--- config.mk ---
export PLATFORM = asap7
export DESIGN_NAME = serial_add_controller
export DESIGN_NICKNAME = d
export VERILOG_FILES = /design/src/rtl/serial_add_controller_pkg.sv /design/src/rtl/serial_add_controller_adder.sv /design/src/rtl/serial_add_controller.sv
export SDC_FILE = /design/constraint.sdc
export NUM_CORES = 1
export LEC_CHECK = 0
export BUFFER_PORTS_ARGS = -buffer_cell BUFx2_ASAP7_75t_R
export CORE_AREA = 0.8 0.8 6.5 7.8
export CORNER = BC
export DETAILED_ROUTE_END_ITERATION = 7
export DIE_AREA = 0 0 7.3 8.6
export GPL_TIMING_DRIVEN = 0
export PLACE_DENSITY_LB_ADDON = 0.15
export RECOVER_POWER = 50
export SLEW_MARGIN = 20
export SYNTH_ARGS = -nofsm -noshare
export SYNTH_HDL_FRONTEND = slang
export SYNTH_SLANG_ARGS = --single-unit
--- constraint.sdc ---
# times in ps, capacitances in fF
create_clock -name i_clock -period 275 [get_ports i_clock]
set_clock_uncertainty 5 [all_clocks]
set_input_delay 55 -clock i_clock [delete_from_list [all_inputs] [get_ports i_clock]]
set_output_delay 55 -clock i_clock [all_outputs]
set_load 10 [all_outputs]
--- src/rtl/serial_add_controller_pkg.sv ---
// Shared definitions for the bit-serial adder controller.
package serial_add_controller_pkg;

  typedef enum logic [1:0] {
    ST_IDLE = 2'd0,
    ST_RUN  = 2'd1,
    ST_DONE = 2'd2
  } state_t;

  // Bit counter width: wide enough to hold WIDTH itself so it never wraps.
  function automatic int unsigned count_width(input int unsigned width);
    return $clog2(width) + 1;
  endfunction

endpackage

--- src/rtl/serial_add_controller_adder.sv ---
// 1-bit full-adder cell used by the serial adder controller.
module serial_add_controller_adder (
  input  logic a,
  input  logic b,
  input  logic c_in,
  output logic sum,
  output logic c_out
);

  // Combinational full-add of one bit position.
  always_comb begin
    sum   = a ^ b ^ c_in;
    c_out = (a & b) | (c_in & (a ^ b));
  end

endmodule

--- src/rtl/serial_add_controller.sv ---
// Bit-serial adder: one full-adder cell sequenced LSB-first, one bit per clock.
// Upstream valid/ready operand port, downstream valid/ack result port.
module serial_add_controller
  import serial_add_controller_pkg::*;
#(
  parameter int unsigned WIDTH = 8
) (
  input  logic             i_clock,
  input  logic             i_reset,
  input  logic             i_valid,
  output logic             o_ready,
  input  logic [WIDTH-1:0] i_augend,
  input  logic [WIDTH-1:0] i_addend,
  input  logic             i_carry,
  output logic             o_valid,
  input  logic             i_ack,
  output logic [WIDTH-1:0] o_sum,
  output logic             o_carry
);

  localparam int unsigned     CW   = count_width(WIDTH);
  localparam logic [CW-1:0]   LAST = CW'(WIDTH - 1);

  state_t           state;
  state_t           state_next;
  logic [WIDTH-1:0] a_reg;
  logic [WIDTH-1:0] b_reg;
  logic [WIDTH-1:0] sum_reg;
  logic [WIDTH:0]   sum_shift;
  logic             carry;
  logic             carry_out;
  logic [CW-1:0]    count;
  logic             cell_sum;
  logic             cell_carry;
  logic             last_bit;

  serial_add_controller_adder u_adder (
    .a     (a_reg[0]),
    .b     (b_reg[0]),
    .c_in  (carry),
    .sum   (cell_sum),
    .c_out (cell_carry)
  );

  // New sum bit enters at the MSB; written via a wide vector so WIDTH=1 needs no special case.
  assign sum_shift = {cell_sum, sum_reg};
  assign last_bit  = (state == ST_RUN) && (count == LAST);

  // State register.
  always_ff @(posedge i_clock) begin
    if (i_reset) state <= ST_IDLE;
    else         state <= state_next;
  end

  // Next-state logic.
  always_comb begin
    state_next = state;
    unique case (state)
      ST_IDLE: if (i_valid)  state_next = ST_RUN;
      ST_RUN:  if (last_bit) state_next = ST_DONE;
      ST_DONE: if (i_ack)    state_next = ST_IDLE;
      default:               state_next = ST_IDLE;
    endcase
  end

  // Handshake and result outputs.
  always_comb begin
    o_ready = (state == ST_IDLE);
    o_valid = (state == ST_DONE);
    o_sum   = sum_reg;
    o_carry = carry_out;
  end

  // Operand/result shift registers, carry flop and bit counter.
  always_ff @(posedge i_clock) begin
    if (i_reset) begin
      a_reg     <= '0;
      b_reg     <= '0;
      sum_reg   <= '0;
      carry     <= 1'b0;
      carry_out <= 1'b0;
      count     <= '0;
    end else begin
      unique case (state)
        ST_IDLE: begin
          if (i_valid) begin
            a_reg <= i_augend;
            b_reg <= i_addend;
            carry <= i_carry;
            count <= '0;
          end
        end
        ST_RUN: begin
          a_reg   <= a_reg >> 1;
          b_reg   <= b_reg >> 1;
          sum_reg <= sum_shift[WIDTH:1];
          carry   <= cell_carry;
          count   <= count + CW'(1);
          if (last_bit) carry_out <= cell_carry;
        end
        default: ;
      endcase
    end
  end

endmodule

==> results of run 1 <==
power by group through the flow:
stage	Sequential [mW]	Combinational (mW)	Clock [mW]
global placement	0.203	0.0882	0
finish	0.197	0.0875	0.145
floorplan	0.203	0.0725	0
global route	0.197	0.0914	0.150
CTS	0.197	0.0894	0.146
detailed placement	0.204	0.0891	0
layout make-up:
class,instances,area (sq um),share of cell area [%]
Multi-Input combinational cell,96,11.0,40.9
Sequential cell,32,9.33,34.8
Timing Repair Buffer,30,2.19,8.17
Tap cell,50,1.46,5.44
Buffer,12,0.977,3.65
Clock buffer,8,0.948,3.54
Inverter,21,0.919,3.43
Yosys cell counts (3+ instances only):
cell type   n  share of area (%)
AND2x2      7                2.7
AND3x1      3                1.2
AO21x1      9                3.5
AO32x1      3                1.6
AOI21x1     3                1.6
AOI221x1   12                 11
BUFx2       5                1.6
BUFx3       5                2.0
DFFHQNx1   32                 42
INVx1      20                3.9
NAND2x1    16                6.3
NOR2x1      3                1.2
OA211x2    10                5.2
OA21x2     18                8.2
OR3x1       4                1.6
cells by family (layout without fill, tap and decap cells):
kind of cell / after synthesis / count (layout)
AND/OR/NAND/NOR: 36 / 36
buffers and inverters: 33 / 71
adder cells (fa/ha/maj): 1 / 1
flip-flops: 32 / 32
AO/OA/AOI/OAI: 58 / 58
XOR/XNOR: 1 / 1
how the worst max path moves through the flow:
stage	start	slack, ps	cells past startpoint	endpoint
2_1_floorplan	i_reset	116	4	o_carry
4_1_cts	state[1]	58	4	o_valid
6_report	state[1]	58	4	o_valid
5_1_grt	state[1]	53	4	o_valid
3_3_place_gp	state[1]	103	4	o_valid
3_5_place_dp	state[1]	102	4	o_valid
critical path, cell delays in order, from the launching register on:
cell,delay [ps]
DFFHQNx1,39
BUFx3,19
INVx1,16
AND2x2,19
BUFx2,24
routing by layer:
metal / part of all wire (%) / up-vias / GRT usage, %
M2: 36 / 819 / 16.8
M4: 7.8 / 20 / 3.48
M7: 0 / - / 0
M6: 0 / 0 / 0
M5: 5.0 / 0 / 3.55
M1: - / 632 / -
M3: 51 / 61 / 17.5
through the flow:
step	std cells	hold slack, ps
2_1_floorplan	161	34.7
3_5_place_dp	241	36.9
4_1_cts	249	28.6
3_3_place_gp	241	36.5
5_1_grt	249	28.1
6_report	249	28.7
==> results.cfg, run 1 <==
[yosys]
synth-adder-area-share_pct = 0.913
netlist_area_sq_um = 22.4
synth_warnings = 1
syn_area_per_cell_sq_um = 0.139
async_flop_share_pct = 0
synth-compound-area-share_pct = 32.9
ys_seq_area_share_pct = 41.7
synth_cell_type_count = 24
synth_ff_type = DFFHQNx1
yosys.area_share.simple_pct = 14.5
synth_comb_area_leader = compound AO/OA/AOI/OAI gates
synth_cells = 161
synth_xor_area_share_pct = 0.717
synth_fp_nets = 183
synth-seq-cells = 32

[power_and_ir_drop]
p_clk_share_pct = 33.7
seqPwrFrac_pct = 45.9
p_sw_uw = 120
p_leak_nw = 14.8
switching_share_pct = 27.9
power.internal_uw = 309
power_uw = 429
power.density_nw_per_um2 = 16000
comb_power_share_pct = 20.4
vdd_drop_max_mv = 6.23

[global_route]
globalRouteOverflowTotal = 0
grt_pass1_wl_microns = 678
grt_pass1_vias = 1579
track_usage_pct = 8.53
grt_max_degree = 11

[die]
design.portCount = 32
die-area_sq_um = 62.8
start_util_pct = 58.4
fp.dieH_microns = 8.60
num_rows = 25
core-area_sq_um = 38.3
dieWidth_microns = 7.30

[worst_setup_path]
critPathLaunchType = register
crit_fanout = 8
cp.arrival_ps = 157
endpoint_kind = output port
critical_path_class = register to output port
r2r_start = state[0]
reg2reg_to = count[1]
ff2ff_path_depth = 6
worstPathRequired_ps = 215
rrSetupSlack_ps = 91

[clock_tree]
clkTransAtPathRegs_ps = 22
postCtsHoldBufs = 0
clock-root-buffer = BUFx2
htree_levels = 2
clockBufferDepth = 2
cts_made_buffers = 5
cts_tree = built
postCtsSetupBuffers = 0
cts.sinks = 32
cts.repair.resized = 0
clock_latency_ps = 37

[cells_and_area]
drive_gt1_share_pct = 43.2
final_cell_mix = BUFx2 (44), DFFHQNx1 (32), INVx1 (21), OA21x2 (18), NAND2x1 (16)
syn_to_final_growth_pct = 19.8
antenna_cells = 0
nFillCells = 223
fin_area_sq_um = 26.8
nets = 220
final_common_cell = BUFx2
final_core_util_pct = 70.0

[drt]
dr_wl_m3_microns = 204
dr_wl_m4_microns = 31
drt_pre_antenna_iters = 2
ant_nets = 0
wire_per_inst_microns = 1.59
vias = 1532
drt-total-wl_microns = 397
via_per_inst = 6.15
drc_errors = 0
drt-m2-wl_microns = 141
drtIter0Drc = 26

[sta]
slew_viol_final = 0
period_share_pct = 79.1
max_freq_ghz = 4.60
final.setup.tns_ps = 0
report.final.setup_viol = 0
rsz0062_at_grt = no
hold_violations = 0
min_period_ps = 217
slew-limit-headroom_pct = 83.8
worstMarginPinSlew_ps = 51.9
fin_ws_ps = 57.5

[worst_hold_path]
hp-class = input port to register
hold_end = state[1]
min_path_cells = 3
holdCritStartpoint = i_ack

[placement]
dp_worst_setup_slack_ps = 102
globalplace.congestion = 0.463
portBuffers = 30
dp_hpwl_microns = 306
placed_area_sq_um = 26.0

[status]
outcome = finished, final reports clean

[run]
drv_cap = 0
Note: power is estimated with default switching activity, not from simulation.
==> inputs of run 2 (changes only) <==
- CORE_AREA: 0.8 0.8 6.5 7.8 -> 0.8 0.8 7.1 8.5
- DIE_AREA: 0 0 7.3 8.6 -> 0 0 7.9 9.3
- clock period: 275 -> 180 ps (I/O delays scaled with it)
==> results.cfg, run 2 (same netlist as run 1, synthesis figures left out) <==
[placement]
portBuffers = 30
dp.cells = 247
globalplace.congestion = 0.491
dp_hpwl_microns = 300

[drt]
via_per_inst = 5.90
drtIter0Drc = 31
drt-total-wl_microns = 399
ant_nets = 0
drt_pre_antenna_iters = 2
drc_errors = 0
vias = 1521
wire_per_inst_microns = 1.55

[clock_tree]
postCtsHoldBufs = 0
clockBufferDepth = 2
clock_latency_ps = 37
cts_made_buffers = 5
htree_levels = 2
cts_tree = built
clkTransAtPathRegs_ps = 21
cts.sinks = 32
clock-root-buffer = BUFx2

[worst_setup_path]
critPathLaunchType = register
reg2reg_to = count[2]
slowest_delay_ps = 39
worstPathRequired_ps = 139
crit_slowest_cell = DFFHQNx1
r2r_start = state[0]
cpLargestDelayFamily = buffers and inverters
endpoint_kind = output port
crit_fanout = 4
cp.arrival_ps = 134
crit_cells = 4
critical_path_class = register to output port
ff2ff_path_depth = 7
rrSetupSlack_ps = 10
crit_chain = BUFx3, INVx3, AND2x4, BUFx6f
path_buf_inv = 3

[sta]
worstMarginPinSlew_ps = 48.9
hold_slack_ps = 9.69
min_period_ps = 175
max_freq_ghz = 5.73
hold_violations = 0
final.setup.tns_ps = 0
period_share_pct = 97.0
rsz0062_at_grt = no
slew_viol_final = 0
slew-limit-headroom_pct = 84.7
report.final.setup_viol = 0

[worst_hold_path]
holdCritStartpoint = i_ack
min_path_cells = 3
hold_end = state[1]
hp-class = input port to register

[cells_and_area]
drive_gt1_share_pct = 45.0
final_cells = 258
final_common_cell = BUFx2
nets = 223
final_cell_mix = BUFx2 (40), DFFHQNx1 (32), INVx1 (19), OA21x2 (18), NAND2x1 (16)
final_core_util_pct = 57.8
syn_to_final_growth_pct = 22.4
antenna_cells = 0

[die]
start_util_pct = 47.2
dieWidth_microns = 7.90
core-area_sq_um = 47.4
fp.dieH_microns = 9.30
die-area_sq_um = 73.5
design.portCount = 32
num_rows = 28

[global_route]
globalRouteOverflowTotal = 0
grt_pass1_vias = 1542
grt_max_degree = 11
track_usage_pct = 7.30
grt_pass1_wl_microns = 659

[power_and_ir_drop]
power.density_nw_per_um2 = 21800
p_leak_nw = 15.5
vdd_drop_max_mv = 3.45

[run]
drv_cap = 0

[status]
outcome = finished, final reports clean
run 2: changes by cell type in the layout (fill, tap and decap cells not counted):
| cell | change |
|---|---|
| AND2x2 | -1 |
| AND2x4 | +1 |
| BUFx12 | -2 |
| BUFx2 | -4 |
| BUFx3 | +5 |
| BUFx6f | +4 |
| INVx1 | -2 |
| INVx3 | +1 |
| INVx5 | +1 |
run 2: worst max path at each step:
stage                   from       end  slack [ps]
global route        state[1]   o_valid         0.3
global placement    state[0]  count[1]          21
detailed placement  state[0]  count[1]          20
CTS                 state[0]   o_ready         0.5
floorplan           state[0]  count[1]          27
finish              state[1]   o_valid           5
run 2: per-stage QoR:
step | setup WS, ps | area [sq um] | power (mW)
4_1_cts | 0.475 | 27.0 | 0.596
5_1_grt | 0.298 | 27.4 | 0.613
6_report | 5.43 | 27.4 | 0.596
3_5_place_dp | 19.7 | 26.2 | 0.447
2_1_floorplan | 27.3 | 22.4 | 0.420
3_3_place_gp | 20.5 | 26.2 | 0.446
run 2: area by class of cell:
| class | instances | area [sq um] |
|---|---|---|
| fill | 262 | 20.0 |
| multi-input combinational | 96 | 11.0 |
| sequential | 32 | 9.33 |
| timing repair buffer | 33 | 2.65 |
| tap | 56 | 1.63 |
| buffer | 12 | 1.09 |
| inverter | 21 | 1.01 |
| clock buffer | 8 | 0.627 |
run 2: timing repair:
item,in CTS,in global routing
hold endpoints to repair,0,0
resized for setup,4,5
setup buffers,1,2
endpoints found under the setup margin,2,2
run 2: routing by layer:
metal | up-vias | global-route usage (%) | wire, microns
M1 | 638 | - | -
M2 | 801 | 13.7 | 142
M3 | 63 | 15.6 | 209
M4 | 19 | 3.36 | 32
M5 | 0 | 2.79 | 14
M6 | 0 | 0 | 0
M7 | - | 0 | 0
run 2: worst reg2reg max path, stage delays in order (launching register included):
cell      delay (ps)
DFFHQNx1          40
BUFx6f            18
BUFx6f            15
INVx5              6
BUFx3             19
AND3x1            21
XNOR2x2           26
NOR3x1            10
run 2: power by group:
group	leakage [nW]	total [mW]	internal, mW	switching, mW
Clock	0.391	0.156	0.0647	0.0911
Combinational	9.90	0.139	0.0618	0.0775
Sequential	5.17	0.301	0.290	0.0108
==> inputs of run 3 (changes only) <==
- CORE_AREA: 0.8 0.8 7.1 8.5 -> 0.8 0.8 7.6 7.8
- DIE_AREA: 0 0 7.9 9.3 -> 0 0 8.4 8.6
- GPL_TIMING_DRIVEN: 0 -> default
==> results.cfg, run 3 (same netlist as run 1, synthesis figures left out) <==
[status]
outcome = finished, final reports clean

[die]
start_util_pct = 49.1
dieWidth_microns = 8.40
design.portCount = 32
core-area_sq_um = 45.6
fp.dieH_microns = 8.60
die-area_sq_um = 72.2
num_rows = 25

[sta]
max_freq_ghz = 5.69
min_period_ps = 176
hold_violations = 0
period_share_pct = 97.6
slew_viol_final = 0
hold_slack_ps = 9.27
slew-limit-headroom_pct = 78.2
report.final.setup_viol = 0
worstMarginPinSlew_ps = 69.7
final.setup.tns_ps = 0
rsz0062_at_grt = yes

[worst_setup_path]
critPathLaunchType = register
cp.arrival_ps = 196
endpoint = b_reg[5]
r2r_start = state[1]
crit_slowest_cell = DFFHQNx1
worstPathRequired_ps = 200
crit_start = state[1]
critical_path_class = register to register
reg2reg_to = b_reg[5]
rrSetupSlack_ps = 4
crit_fanout = 32
endpoint_kind = register
slowest_delay_ps = 47
crit_chain = BUFx6f, BUFx4f, NAND2x1, BUFx10, OA21x2, AOI221x1
ff2ff_path_depth = 6

[global_route]
grt_util_m4_pct = 2.43
track_usage_pct = 7.22
globalRouteOverflowTotal = 0
grt_pass1_wl_microns = 644
grt_pass1_vias = 1523
grt_max_degree = 33
grtUsagem3_pct = 13.3
top_usage_layer = M2
m2_usage_pct = 15.9

[clock_tree]
clkTransAtPathRegs_ps = 24
clock-root-buffer = BUFx2
clockBufferDepth = 2
cts_tree = built
cts_made_buffers = 5
cts.sinks = 32
clock_latency_ps = 38
htree_levels = 2

[cells_and_area]
final_cell_mix = BUFx2 (34), DFFHQNx1 (32), INVx1 (19), OA21x2 (18), NAND2x1 (16)
final_cells = 249
nFillCells = 251
nets = 220
multi_input_area_sq_um = 11.0
syn_to_final_growth_pct = 22.4
drive_gt1_share_pct = 44.2
final_common_cell = BUFx2
antenna_cells = 0
seq_area_sq_um = 9.33

[placement]
globalplace.congestion = 0.502
dp_hpwl_microns = 286
portBuffers = 31
dp.cells = 237

[power_and_ir_drop]
power_uw = 658
vdd_drop_max_mv = 4.49
p_leak_nw = 15.9
power.density_nw_per_um2 = 24000

[drt]
drc_errors = 0
ant_nets = 0
drtIter0Drc = 24
drt-total-wl_microns = 394
vias = 1550
via_per_inst = 6.22
wire_per_inst_microns = 1.58
drt_pre_antenna_iters = 2

[worst_hold_path]
hp-class = input port to register

[run]
drv_cap = 0
[run 3: changes by cell type in the layout (fill, tap and decap cells not counted), sizes merged]
cell  before  now
BUF       53   50
[run 3: area by class of cell]
type                    count  area share, %
multi-input cells          96           40.3
flip-flops and latches     32           34.1
repair buffers             42           13.3
well taps                  50           5.32
inverters                  21           3.62
clock buffers               8           3.46
[run 3: metrics by stage]
stage	setup WS (ps)	util [%]	instance area (sq um)
2_1_floorplan	27.3	-	22.4
3_3_place_gp	26.2	56.6	25.8
3_5_place_dp	24.4	56.6	25.8
4_1_cts	1.87	59.3	27.0
5_1_grt	-0.524	60.1	27.4
6_report	4.33	60.1	27.4
[run 3: metal layers]
metal	part of all wire, %	vias up	wire (microns)
M7	0	-	0
M6	0	0	0
M5	4.8	0	19
M4	5.8	27	23
M3	46	68	183
M2	43	823	168
M1	-	632	-
[run 3: timing repair]
action,in CTS,in global routing
setup buffers,2,2
hold buffers,0,0
setup endpoints to repair,2,13
resized for setup,5,5
[run 3: worst min path at each step]
stage | endpoint | from | cells past startpoint
floorplan | a_reg[2] | a_reg[2] | 1
global placement | b_reg[5] | b_reg[5] | 1
detailed placement | a_reg[6] | a_reg[6] | 1
CTS | state[1] | i_ack | 3
global route | state[1] | i_ack | 3
finish | state[1] | i_ack | 3
[run 3: critical path, delay by kind of cell (launching register included)]
kind,cells,cell delay [ps]
compound gates,2,35
buf+inv,3,57
flops,1,47
simple gates,1,10
[run 3: power by group]
group / total [mW] / internal [mW] / switching (mW) / leakage, nW
Sequential: 0.301 / 0.290 / 0.0109 / 5.17
Combinational: 0.139 / 0.0618 / 0.0773 / 9.95
Clock: 0.218 / 0.125 / 0.0931 / 0.761
